<file path="src/rtl/serial_pkg.sv">
// Shared definitions for the serial frame receiver: FSM state encoding and
// the line levels that mark frame boundaries.
package serial_pkg;

    typedef enum logic [1:0] {
        IDLE   = 2'd0,
        DATA   = 2'd1,
        PARITY = 2'd2,
        STOP   = 2'd3
    } state_t;

    localparam logic START_BIT = 1'b1;
    localparam logic STOP_BIT  = 1'b0;

endpackage

</file>
<file path="src/rtl/frame_sipo.sv">
// Serial-in parallel-out payload register; bits enter at the MSB and move
// right, so an LSB-first stream ends up in natural bit order.
module frame_sipo #(
    parameter int W = 8
) (
    input  logic         clk,
    input  logic         reset,
    input  logic         en,
    input  logic         clr,
    input  logic         din,
    output logic [W-1:0] q
);

    // NOTE: sequential state uses non-blocking assignments only, so every
    // register samples the pre-edge values regardless of block ordering.
    always_ff @(posedge clk or negedge reset) begin
        if (!reset) begin
            q <= '0;
        end else if (clr) begin
            q <= '0;
        end else if (en) begin
            q <= {din, q[W-1:1]};
        end
    end

endmodule

</file>
<file path="src/rtl/serial_frame_rx.sv">
// Bit-strobed serial frame receiver: start bit, LSB-first payload, optional
// even parity, stop bit; delivers frames on a valid/ready output register.
module serial_frame_rx
    import serial_pkg::*;
#(
    parameter int DATA_W    = 8,
    parameter bit PARITY_EN = 1'b1
) (
    input  logic              clk,
    input  logic              reset,
    input  logic              sin,
    input  logic              bit_en,
    output logic [DATA_W-1:0] out_data,
    output logic              out_valid,
    input  logic              out_ready,
    output logic              out_perr,
    output logic              frm_err,
    output logic              ovr_err,
    output logic              busy
);

    localparam int                CNT_W = $clog2(DATA_W);
    localparam logic [CNT_W-1:0]  LAST  = CNT_W'(DATA_W - 1);

    state_t             state;
    logic [CNT_W-1:0]   cnt;
    logic               perr;
    logic [DATA_W-1:0]  payload;
    logic               shift_en;
    logic               shift_clr;

    assign shift_en  = bit_en && (state == DATA);
    assign shift_clr = bit_en && (state == IDLE) && (sin == START_BIT);
    assign busy      = (state != IDLE);

    frame_sipo #(.W(DATA_W)) u_sipo (
        .clk   (clk),
        .reset (reset),
        .en    (shift_en),
        .clr   (shift_clr),
        .din   (sin),
        .q     (payload)
    );

    // NOTE: every register, including the output holding register, is cleared
    // by the asynchronous reset so no stale frame survives a mid-frame reset.
    always_ff @(posedge clk or negedge reset) begin
        if (!reset) begin
            state     <= IDLE;
            cnt       <= '0;
            perr      <= 1'b0;
            out_data  <= '0;
            out_valid <= 1'b0;
            out_perr  <= 1'b0;
            frm_err   <= 1'b0;
            ovr_err   <= 1'b0;
        end else begin
            frm_err <= 1'b0;
            ovr_err <= 1'b0;
            if (out_valid && out_ready) begin
                out_valid <= 1'b0;
            end
            if (bit_en) begin
                unique case (state)
                    IDLE: begin
                        if (sin == START_BIT) begin
                            state <= DATA;
                            cnt   <= '0;
                            perr  <= 1'b0;
                        end
                    end
                    DATA: begin
                        cnt <= cnt + 1'b1;
                        if (cnt == LAST) begin
                            state <= PARITY_EN ? PARITY : STOP;
                        end
                    end
                    PARITY: begin
                        // Even parity: payload plus parity bit must XOR to 0.
                        perr  <= (^payload) ^ sin;
                        state <= STOP;
                    end
                    STOP: begin
                        state <= IDLE;
                        if (sin == STOP_BIT) begin
                            // A completing frame may replace one being accepted this cycle.
                            if (!out_valid || out_ready) begin
                                out_data  <= payload;
                                out_perr  <= perr;
                                out_valid <= 1'b1;
                            end else begin
                                ovr_err <= 1'b1;
                            end
                        end else begin
                            frm_err <= 1'b1;
                        end
                    end
                endcase
            end
        end
    end

endmodule

</file>
<file path="config.mk">
export PLATFORM = asap7
export DESIGN_NAME = serial_frame_rx
export DESIGN_NICKNAME = d
export VERILOG_FILES = /design/src/rtl/serial_pkg.sv /design/src/rtl/frame_sipo.sv /design/src/rtl/serial_frame_rx.sv
export SDC_FILE = /design/constraint.sdc
export NUM_CORES = 1
export LEC_CHECK = 0
export ABC_AREA = 1
export BUFFER_PORTS_ARGS = -buffer_cell BUFx2_ASAP7_75t_R
export CORE_UTILIZATION = 42
export CORNER = TC
export DETAILED_ROUTE_END_ITERATION = 10
export GPL_TIMING_DRIVEN = 1
export PLACE_DENSITY = 0.6
export SLEW_MARGIN = 15
export SYNTH_ARGS = -nofsm -noshare
export SYNTH_HDL_FRONTEND = slang
export SYNTH_HIERARCHICAL = 1
export SYNTH_MINIMUM_KEEP_SIZE = 0
export SYNTH_SLANG_ARGS = --single-unit
</file>
<file path="constraint.sdc">
# times in ps, capacitances in fF
create_clock -name clk -period 310 [get_ports clk]
set_input_delay 62 -clock clk [delete_from_list [all_inputs] [get_ports clk]]
set_output_delay 62 -clock clk [all_outputs]
set_load 5 [all_outputs]
</file>
== Word-level counts from Yosys, hierarchy flattened ==
Index checks and enable logic that the tools add are counted.

* Flip-flop bits (word level): 26

* Add/sub/neg operators: 1
* Bitwise operators: 2
* Reductions and logical operators: 16
* Muxes and demuxes: 21
* Equality and inequality tests: 6

{| class="wikitable"
|+ Operators by type and width
! operator !! number
|-
| $mux W8 || 2
|-
| $mux W1 || 13
|-
| $reduce_and A3 Y1 || 3
|-
| $pmux W2 S4 || 1
|-
| $reduce_bool A2 Y1 || 4
|-
| $reduce_xor A8 Y1 || 1
|-
| $pmux W3 S2 || 1
|-
| $eq A2 B2 Y1 const B || 2
|-
| $logic_and A1 B1 Y1 || 4
|-
| $mux W2 || 2
|-
| $reduce_and A4 Y1 || 1
|-
| $add A3 B1 Y3 const B || 1
|-
| $eq A3 B3 Y1 const B || 1
|-
| $mux W3 || 1
|-
| $eq A2 B1 Y1 const B || 1
|-
| $logic_not A2 Y1 || 1
|-
| $ne A2 B1 Y1 const B || 1
|-
| $ne A2 B2 Y1 const B || 1
|-
| $pmux W1 S2 || 1
|-
| $logic_not A1 Y1 || 1
|-
| $logic_or A1 B1 Y1 || 1
|-
| $not A1 Y1 || 1
|-
| $xor A1 B1 Y1 || 1
|}

== Depth between registers and ports, before layout ==
Gate-level depths: netlist of the first run.

* Depth in word-level cells: 6
* Mapped depth: 8
* Depth with buffers taken out: 7

== Hierarchy ==
Netlist of the first run, hierarchy kept.

{| class="wikitable"
|+ Modules (own cells, without submodules)
! module !! cells an instance !! instances !! area each (um2) !! seq. area each (um2)
|-
| serial_frame_rx || 110 || 1 || 15.455 || 6.823
|-
| frame_sipo || 46 || 1 || 6.867 || 3.033
|}

== Worst setup path after synthesis of the first run ==
Ideal clock, no wire load.

* Path kind: reg-to-reg
* Start: register state[1]
* End: register u_sipo.q[0]
* Library setup time: 8.7 ps
* Required time: 301.3 ps
* Arrival: 258.4 ps
* Clock period less this slack: 267.1 ps
* Slack: 42.9 ps
* Stages on the path, launching flop included: 8
* Cells stage by stage: DFFASRHQNx1 > NAND2x1 > OA21x2 > AND3x1 > BUFx6f > INVx2 > NAND3x1 > NAND2x2

* Longest elaborated chain between the ends: 4
* Elaborated cells between the ends (all ways): 7

{| class="wikitable"
|+ RTL lines
! what !! RTL line !! text
|-
| from (decl) || serial_frame_rx.sv:25 || <nowiki>state_t state;</nowiki>
|-
| from (signal assigned) || serial_frame_rx.sv:75 || <nowiki>state <= PARITY_EN ? PARITY : STOP;</nowiki>
|-
| $logic_not A2 Y1 (*) || serial_frame_rx.sv:33 || <nowiki>assign shift_clr = bit_en && (state == IDLE) && (sin == START_BIT);</nowiki>
|-
| $logic_and A1 B1 Y1 (*) (2 in a row) || serial_frame_rx.sv:33 ||
|-
| named net shift_clr || serial_frame_rx.sv:30 || <nowiki>logic shift_clr;</nowiki>
|-
| $mux W8 or $reduce_bool A2 Y1 (tied branches) || n/a ||
|-
| to (signal assigned) || frame_sipo.sv:22 || <nowiki>q <= {din, q[W-1:1]};</nowiki>
|-
| to (decl) || frame_sipo.sv:11 || <nowiki>output logic [W-1:0] q</nowiki>
|}

Mark *: on every way through the listed nets, which the timed path passes. The rest lies on a longest branch.
A chain may end at the register's enable or synchronous reset.

== Final worst setup path of the first run ==
* Start: register state[1]
* End: register out_data[1]

* Longest elaborated chain between the ends: 2

{| class="wikitable"
|+ RTL lines
! what !! RTL line !! text
|-
| $eq A2 B2 Y1 || serial_frame_rx.sv:64 || <nowiki>unique case (state)</nowiki>
|-
| $reduce_and A4 Y1 (no source line) || n/a ||
|-
| to (signal assigned) || serial_frame_rx.sv:88 || <nowiki>out_data <= payload;</nowiki>
|-
| to (decl) || serial_frame_rx.sv:13 || <nowiki>output logic [DATA_W-1:0] out_data,</nowiki>
|}

No other way between the ends.

==> results of run 1 <==
==> cells in the final DEF, fill, tap and decap left out, drive strengths merged <==
cell       synthesis  final
OA21              12     12
OR2                1      1
BUF                5     23
AO21               5      5
OR4                2      2
NOR3               1      1
AOI22              1      1
AND3               5      5
DFFASRHQN         26     26
XNOR2              3      3
AOI21              8      8
OAI21              2      2
AND4               1      1
TIEHI              2     26
XOR2               5      5
NOR2               7      7
NAND3              4      4
INV               33     33
AND2               1      1
NAND2             32     32
==> sequential cells by signal, indices dropped and copies added, names as in the netlist <==
register   flops
cnt            3
frm_err        1
out_data       8
out_perr       1
out_valid      1
ovr_err        1
perr           1
state          2
u_sipo/q       8
==> metrics by stage <==
| step | power, uW | area (um^2) | hold slack (ps) | setup WS (ps) | std cells |
|---|---|---|---|---|---|
| floorplan | 423 | 23.4 | 40.8 | 42.9 | 180 |
| global placement | 448 | 25.2 | 56.0 | 47.0 | 246 |
| detailed placement | 451 | 25.2 | 56.7 | 46.4 | 246 |
| CTS | 500 | 25.6 | 22.3 | 42.4 | 250 |
| global route | 517 | 25.6 | 20.7 | 31.7 | 250 |
| finish | 496 | 25.6 | 19.9 | 41.8 | 250 |
==> Yosys cell counts (all sizes together) <==
library cell,instances,area share (%)
XNOR2,3,2.2
AOI22,1,0.65
AOI21,8,4.2
OR4,2,0.91
INV,33,7.2
BUF,5,4.8
NOR3,1,0.72
TIEHI,2,0.39
AND2,1,0.39
NOR2,7,3.0
OA21,12,5.5
NAND3,4,2.9
XOR2,5,3.6
OR2,1,0.39
AO21,5,2.0
DFFASRHQN,26,44
NAND2,32,14
AND3,5,2.0
AND4,1,0.46
OAI21,2,1.0
==> worst paths after layout <==
path	startpoint	endpoint	slack, ps
worst min-delay path	reset	out_data[1]	20
worst max register to register	state[1]	out_data[1]	42
max in group asynchronous	reset	u_sipo/q[0]	261
min in group clk	bit_en	frm_err	26
worst max-delay path	state[1]	out_data[1]	42
worst min register to register	cnt[2]	cnt[2]	55
==> logic make-up (layout without fill, tap and decap cells) <==
kind of cell	count (synthesis)	after routing
buffers and inverters	38	56
XOR/XNOR	8	8
flip-flops	26	26
other	2	26
AO/OA/AOI/OAI	28	28
AND/OR/NAND/NOR	54	54
==> report_power, final <==
part	internal, uW	switching, uW	total [uW]
Sequential	138	30.2	168
Clock	20.9	30.4	51.3
Combinational	117	161	277
==> cell type report <==
| type | instances | area (um^2) | share of cell area [%] |
|---|---|---|---|
| Multi-Input combinational cell | 90 | 9.70 | 37.8 |
| Inverter | 33 | 1.60 | 6.26 |
| Sequential cell | 26 | 9.86 | 38.5 |
| Tap cell | 52 | 1.52 | 5.92 |
| Tie cell | 26 | 1.14 | 4.44 |
| Timing Repair Buffer | 19 | 1.41 | 5.52 |
| Clock buffer | 4 | 0.394 | 1.54 |
==> routing by layer <==
layer | track usage [%] | wire length (um) | part of all wire [%]
M7 | 0 | 0 | 0
M6 | 0 | 0 | 0
M5 | 1.86 | 10 | 2.9
M4 | 1.59 | 20 | 5.9
M3 | 9.95 | 169 | 50
M2 | 11.6 | 139 | 41
==> flow_summary.json, run 1 <==
{
  "grt_pass1_vias": 1242,
  "hold_buffers": 0,
  "final_util_pct": 50.4,
  "fmax_mhz": 3730,
  "grt_max_degree": 27,
  "core-area_um2": 50.8,
  "outcome": "finished clean",
  "grt_pass1_wl_um": 566,
  "cts_buffers": 3,
  "period_needed_ps": 268,
  "slew_viol_final": 0,
  "crit_arrival_ps": 305,
  "cpPeakStageDelay_ps": 92,
  "path_depth": 4,
  "die_area_um2": 86.3,
  "row_count": 26,
  "yosys.area_share.adder_pct": 0,
  "grt_overflow": 0,
  "antenna_left": 0,
  "hold_class": "in2async",
  "ys_ff_latch": 26,
  "cts-root-buf": "BUFx2",
  "drtPass1Iterations": 2,
  "nets": 204,
  "finalSetupViolCount": 0,
  "synth_compound_area_share_pct": 13.4,
  "clock_path_buffers": 2,
  "fin_crit_sh_pct": 86.5,
  "synth-xor-area-share_pct": 5.75,
  "reg2reg_depth": 4,
  "fillCellCount": 278,
  "drc": 0,
  "worst_path_max_delay_cell": "DFFASRHQNx1",
  "end_kind": "register",
  "cp_num_buf_inv": 0,
  "cts_setup_buffers": 0,
  "seq_area_frac_synth_pct": 44.2,
  "worstSkewPairLatency_ps": 51,
  "clock-sinks": 26,
  "syn_inst": 156,
  "routedWlPerCell_um": 1.36,
  "yosys.area_share.simple_pct": 24.3,
  "synthDistinctLibCells": 26,
  "area.growth.synth_to_final_pct": 14.8,
  "p_per_area_mw_per_mm2": 19400,
  "ctsResizeCount": 0,
  "fin_setup_tns_ps": 0,
  "die_y_um": 9.29,
  "routed_via_density": 5.30,
  "gr-usage-all-layers_pct": 5.11,
  "rsz0062_at_grt": "no",
  "portBuffers": 17,
  "start_kind": "register",
  "ir_worst_vdd_v": 0.00346,
  "synth.cell_area_um2": 22.3,
  "cp_max_fo": 18,
  "slew_headroom_pct": 63.0,
  "path_clk_slew_ps": 45,
  "hold_violations": 0,
  "avgSynthCellArea_um2": 0.143,
  "synth_comb_area_leader": "simple AND/OR/NAND/NOR gates",
  "drtIter0Drc": 19,
  "drive_above_1_share_pct": 30.3,
  "yosysWarnings": 33,
  "antenna_cells": 0,
  "initial_core_util_pct": 43.9,
  "globalplace.congestion": 0.526,
  "ios": 18,
  "maxCapViolations": 0,
  "wl_um": 339,
  "worstSetupPathType": "reg2reg",
  "tightestPinTransition_ps": 118,
  "die_w_um": 9.29,
  "clock_skew_ps": 4.66,
  "cts-htree-levels": 1,
  "cp.required_ps": 347,
  "cp_cell_sequence": "OR4x1 > AO21x2 > NAND2x1 > OA21x2",
  "leakagePower_uw": 0.0169,
  "worst_path_dominant_cell_family": "flip-flops",
  "hpwl_um": 257,
  "cts_tree": "done",
  "vias": 1325
}
(Power assumes the default switching activity.)
==> run 2, diff against run 1 <==
--- a/config.mk
+++ b/config.mk
@@ -5,13 +5,12 @@
 export SDC_FILE = /design/constraint.sdc
 export NUM_CORES = 1
 export LEC_CHECK = 0
-export ABC_AREA = 1
 export BUFFER_PORTS_ARGS = -buffer_cell BUFx2_ASAP7_75t_R
-export CORE_UTILIZATION = 42
+export CORE_UTILIZATION = 57
 export CORNER = TC
 export DETAILED_ROUTE_END_ITERATION = 10
 export GPL_TIMING_DRIVEN = 1
-export PLACE_DENSITY = 0.6
+export PLACE_DENSITY = 0.78
 export SLEW_MARGIN = 15
 export SYNTH_ARGS = -nofsm -noshare
 export SYNTH_HDL_FRONTEND = slang
==> run 2 against run 1 <==
Area after synthesis is 10% lower. Core utilization rose by 18 points. Design area is 10% lower. Combinational power rose by 8.3%. First-iteration DRC count rose by 89%. Hold slack worse by 4.7 ps.
==> flow_summary.json, run 2 <==
{
  "p_per_area_mw_per_mm2": 23700,
  "slew_viol_final": 0,
  "grt_pass1_wl_um": 499,
  "tightestPinTransition_ps": 131,
  "final_common_cell": "INVx1",
  "drtIter0Drc": 36,
  "drc": 0,
  "antenna_cells": 0,
  "wl_m3_um": 146,
  "leakagePower_uw": 0.0142,
  "routed_via_density": 5.53,
  "p_switching_uw": 208,
  "clock-sinks": 26,
  "switching_share_pct": 38.2,
  "reg.largest.list": "out_data x8, u_sipo/q x8, cnt x3",
  "ys_ff_latch": 26,
  "end_kind": "register",
  "portBuffers": 17,
  "power_frac_comb_pct": 55.1,
  "ys.flop_type": "DFFASRHQNx1",
  "dr_wl_m4_um": 18,
  "drive_above_1_share_pct": 33.9,
  "clock_path_buffers": 2,
  "avgSynthCellArea_um2": 0.146,
  "ctsResizeCount": 0,
  "hold_class": "in2reg",
  "finalSetupViolCount": 0,
  "design_area_um2": 23.0,
  "yosysTopAreaCell": "DFFASRHQNx1",
  "worstSkewPairLatency_ps": 50,
  "clkPwrFrac_pct": 9.1,
  "drtPass1Iterations": 2,
  "yosys-top-cells-count": "INVx1 (28), DFFASRHQNx1 (26), NAND2x1 (20), OA21x2 (14)",
  "cts_buffers": 3,
  "synth.most_common_cell": "INVx1",
  "wl_um": 286,
  "fin_setup_tns_ps": 0,
  "outcome": "finished clean",
  "pwr-share-seq_pct": 35.8,
  "cp_max_fo": 18,
  "synthDistinctLibCells": 25,
  "worstSetupPathType": "reg2reg",
  "ios": 18,
  "path_clk_slew_ps": 44,
  "maxCapViolations": 0,
  "grt_overflow": 0,
  "grt_pass1_vias": 1192,
  "cts_tree": "done",
  "wl_m2_um": 113,
  "rsz0062_at_grt": "no",
  "ir_worst_vdd_v": 0.0149,
  "nets": 183,
  "grt_max_degree": 27,
  "initial_core_util_pct": 60.0,
  "antenna_left": 0,
  "area.growth.synth_to_final_pct": 14.8,
  "fin_crit_sh_pct": 88.3,
  "instances_no_fill": 219,
  "syn_inst": 137,
  "row_count": 21,
  "cp.required_ps": 344,
  "dp.cells": 215,
  "layout_common_cells": "INVx1 (28), DFFASRHQNx1 (26), TIEHIx1 (26)",
  "die_w_um": 7.93,
  "seq_area_frac_synth_pct": 49.2,
  "die_y_um": 7.93,
  "post-place-ws_ps": 37.6,
  "clock_skew_ps": 5.92,
  "period_needed_ps": 274,
  "setup_ws_ps": 36.2,
  "start_kind": "register",
  "yosys.area.top_type_share_pct": 49.2,
  "cts_setup_buffers": 0,
  "slew_headroom_pct": 59.0,
  "internal-power_uw": 337,
  "finalHoldWorstSlack_ps": 15.2,
  "vias": 1212,
  "fmax_mhz": 3650,
  "cts-htree-levels": 1,
  "gr-usage-all-layers_pct": 6.19,
  "hpwl_um": 215,
  "routedWlPerCell_um": 1.31,
  "synthTopCellsByArea": "DFFASRHQNx1 (49%), NAND2x1 (8.7%), OA21x2 (7.1%)",
  "placed_area_um2": 22.6,
  "hold_buffers": 0,
  "yosysWarnings": 33,
  "globalplace.congestion": 0.491,
  "cts-root-buf": "BUFx2",
  "hold_violations": 0,
  "async_reset_ff_share_pct": 100,
  "crit_arrival_ps": 308,
  "synth.cell_area_um2": 20.0,
  "core-area_um2": 33.4,
  "die_area_um2": 62.8
}
run 2: per-layer routing:
layer / vias to the layer above / part of all wire (%) / track usage (%)
M7: - / 0 / 0
M6: 0 / 0 / 0
M5: 0 / 2.8 / 1.79
M4: 11 / 6.3 / 1.79
M3: 51 / 51 / 12.7
M2: 673 / 40 / 14.1
M1: 477 / - / -
run 2: worst paths after layout:
check	from	end	cells past startpoint	slack [ps]
hold reg to reg	out_valid	out_valid	1	62
setup reg to reg	state[1]	out_data[2]	4	36
setup / recovery	state[1]	out_data[2]	4	36
min in group asynchronous	reset	state[1]	1	19
max in group asynchronous	reset	out_data[4]	1	259
hold / removal	out_ready	out_valid	2	15
run 2: cell families (layout without fill, tap and decap cells):
| group | count (synthesis) | count (layout) | synth area share (%) |
|---|---|---|---|
| AND/OR/NAND/NOR | 36 | 36 | 16.6 |
| buffers and inverters | 36 | 52 | 11.9 |
| AO/OA/AOI/OAI | 29 | 29 | 15.4 |
| flip-flops | 26 | 26 | 49.2 |
| XOR/XNOR | 8 | 8 | 6.48 |
| other | 2 | 26 | 0.437 |
run 2: cell type report:
| cell class | instances | area (um^2) |
|---|---|---|
| clock buffer | 4 | 0.394 |
| inverter | 30 | 1.34 |
| fill | 190 | 10.4 |
| tie | 26 | 1.14 |
| sequential | 26 | 9.86 |
| timing repair buffer | 18 | 1.33 |
| tap | 42 | 1.22 |
| multi-input combinational | 73 | 7.70 |
run 2: worst max-delay path: stages (launching register included):
cell         delay (ps)
DFFASRHQNx1          92
OR4x2                58
AO21x2               56
NAND2x1              23
OA21x2               24
run 2: power groups by stage:
stage | logic, uW | registers, uW | clock network, uW
after floorplan | 275 | 193 | 0
after global placement | 297 | 198 | 0
after detailed placement | 301 | 199 | 0
after CTS | 302 | 195 | 50.2
after global routing | 314 | 198 | 52.5
final | 300 | 195 | 49.5
run 2: per-stage QoR:
| stage | power (uW) | util [%] |
|---|---|---|
| floorplan | 469 | - |
| global placement | 495 | 67.7 |
| detailed placement | 500 | 67.7 |
| CTS | 548 | 68.9 |
| global route | 564 | 68.9 |
| finish | 545 | 68.9 |
==> run 3, diff against run 2 <==
==> constraint.sdc (replaced) <==
# times in ps, capacitances in fF
create_clock -name clk -period 310 [get_ports clk]
set_input_delay 77.5 -clock clk [delete_from_list [all_inputs] [get_ports clk]]
set_output_delay 77.5 -clock clk [all_outputs]
set_load 5 [all_outputs]
==> run 3 against run 2 <==
Clock power hardly changed. Final cell count increased by 0.46%. Critical endpoint is now busy. Clock skew fell by 0.24 ps. Maximum frequency fell by 4.2%. Sequential cell count stayed put. Routed wire length unchanged. Core utilization grew 0.26 points. Global-route usage about the same. First-iteration DRC count increased by 19%. Sequential power about the same.
==> flow_summary.json, run 3 (same netlist as run 2, synthesis figures left out) <==
{
  "wl_um": 286,
  "maxCapViolations": 0,
  "cts_setup_buffers": 0,
  "grt_max_degree": 27,
  "p_total_uw": 547,
  "ctsResizeCount": 0,
  "grt_pass1_vias": 1186,
  "setup_ws_ps": 24.3,
  "row_count": 21,
  "hold_start": "out_ready",
  "routedWlPerCell_um": 1.30,
  "clock-sinks": 26,
  "core-area_um2": 33.4,
  "nets": 184,
  "r2r_slack_ps": 37,
  "fin_crit_sh_pct": 92.1,
  "fmax_mhz": 3500,
  "r2r-end": "out_data[0]",
  "fin_setup_tns_ps": 0,
  "cp.required_ps": 233,
  "cpPeakStageDelay_ps": 70,
  "finalHoldWorstSlack_ps": 30.8,
  "area.growth.synth_to_final_pct": 15.2,
  "worst_path_max_delay_cell": "DFFASRHQNx1",
  "grt_pass1_wl_um": 498,
  "tightestPinTransition_ps": 111,
  "start_kind": "register",
  "drtPass1Iterations": 2,
  "p_per_area_mw_per_mm2": 23700,
  "multi_input_area_um2": 7.70,
  "wl_m3_um": 138,
  "ir_worst_vdd_v": 0.0146,
  "final_common_cell": "INVx1",
  "die_w_um": 7.93,
  "final-seq-area_um2": 9.86,
  "drtIter0Drc": 43,
  "slew_viol_final": 0,
  "slew_headroom_pct": 65.5,
  "clock_path_buffers": 2,
  "hpwl_um": 217,
  "fillCellCount": 170,
  "leakagePower_uw": 0.0143,
  "outcome": "finished clean",
  "post-place-ws_ps": 25.2,
  "grt_overflow": 0,
  "hold_path_depth": 2,
  "hold_buffers": 0,
  "gr-usage-all-layers_pct": 6.24,
  "vias": 1245,
  "worstSetupPathType": "reg2out",
  "crit_arrival_ps": 208,
  "cts-htree-levels": 1,
  "drive_above_1_share_pct": 34.3,
  "die_y_um": 7.93,
  "cts-root-buf": "BUFx2",
  "antenna_cells": 0,
  "timing.rr.start": "state[1]",
  "drc": 0,
  "reg2reg_depth": 4,
  "hold_violations": 0,
  "cts_buffers": 3,
  "antenna_left": 0,
  "worstSkewPairLatency_ps": 50,
  "cp_max_fo": 11,
  "initial_core_util_pct": 60.0,
  "layout_common_cells": "INVx1 (28), DFFASRHQNx1 (26), TIEHIx1 (26)",
  "wl_m2_um": 103,
  "instances_no_fill": 220,
  "rsz0062_at_grt": "no",
  "cp_cell_sequence": "BUFx3 > NAND2x1 > BUFx2",
  "reg.largest.list": "out_data x8, u_sipo/q x8, cnt x3",
  "globalplace.congestion": 0.489,
  "end_kind": "output pin",
  "routed_via_density": 5.66,
  "ios": 18,
  "clock_skew_ps": 5.69,
  "path_clk_slew_ps": 43,
  "period_needed_ps": 286,
  "cts_tree": "done",
  "portBuffers": 17,
  "dp.cells": 216,
  "finalSetupViolCount": 0,
  "dr_wl_m4_um": 34,
  "min_to": "out_valid",
  "hold_class": "in2reg",
  "die_area_um2": 62.8
}
## run 3: changes by cell type in the layout (fill, tap and decap cells not counted)
cell   change
BUFx3      +1
## run 3: cell type report
cell class	count	area share, %
Multi-Input combinational cell	73	33.4
Tie cell	26	4.93
Sequential cell	26	42.7
Clock buffer	4	1.71
Inverter	30	5.82
Timing Repair Buffer	19	6.13
Tap cell	42	5.31
## run 3: worst max path at each step
stage | start | end | slack (ps) | cells after the start
2_1_floorplan | bit_en | out_data[3] | 61 | 7
3_3_place_gp | bit_en | out_data[4] | 29 | 6
3_5_place_dp | bit_en | out_data[5] | 25 | 6
4_1_cts | state[0] | busy | 25 | 3
5_1_grt | state[0] | busy | 17 | 3
6_report | state[0] | busy | 24 | 3
## run 3: through the flow
stage / instance area (um^2) / utilization (%)
floorplan: 21.1 / -
global placement: 22.7 / 67.9
detailed placement: 22.7 / 67.9
CTS: 23.1 / 69.1
global route: 23.1 / 69.1
finish: 23.1 / 69.1
## run 3: report_power, final
group          switching, uW  internal (uW)  leakage, uW  total, uW
clock                   28.5           20.9     0.000443       49.4
sequential              36.5            159      0.00464        195
combinational            144            158      0.00920        302
## run 3: critical path: cells and delay by family, from the launching register on
kind                   cells  cell delay, ps
and+or+nand+nor            1              19
buffers and inverters      2              67
DFF                        1              70
## run 3: per-layer routing
metal / up-vias / track usage [%] / share of wire [%]
M1: 478 / - / -
M2: 662 / 14.0 / 36
M3: 88 / 12.5 / 48
M4: 17 / 1.72 / 12
M5: 0 / 2.43 / 3.8
M6: 0 / 0 / 0
M7: - / 0 / 0
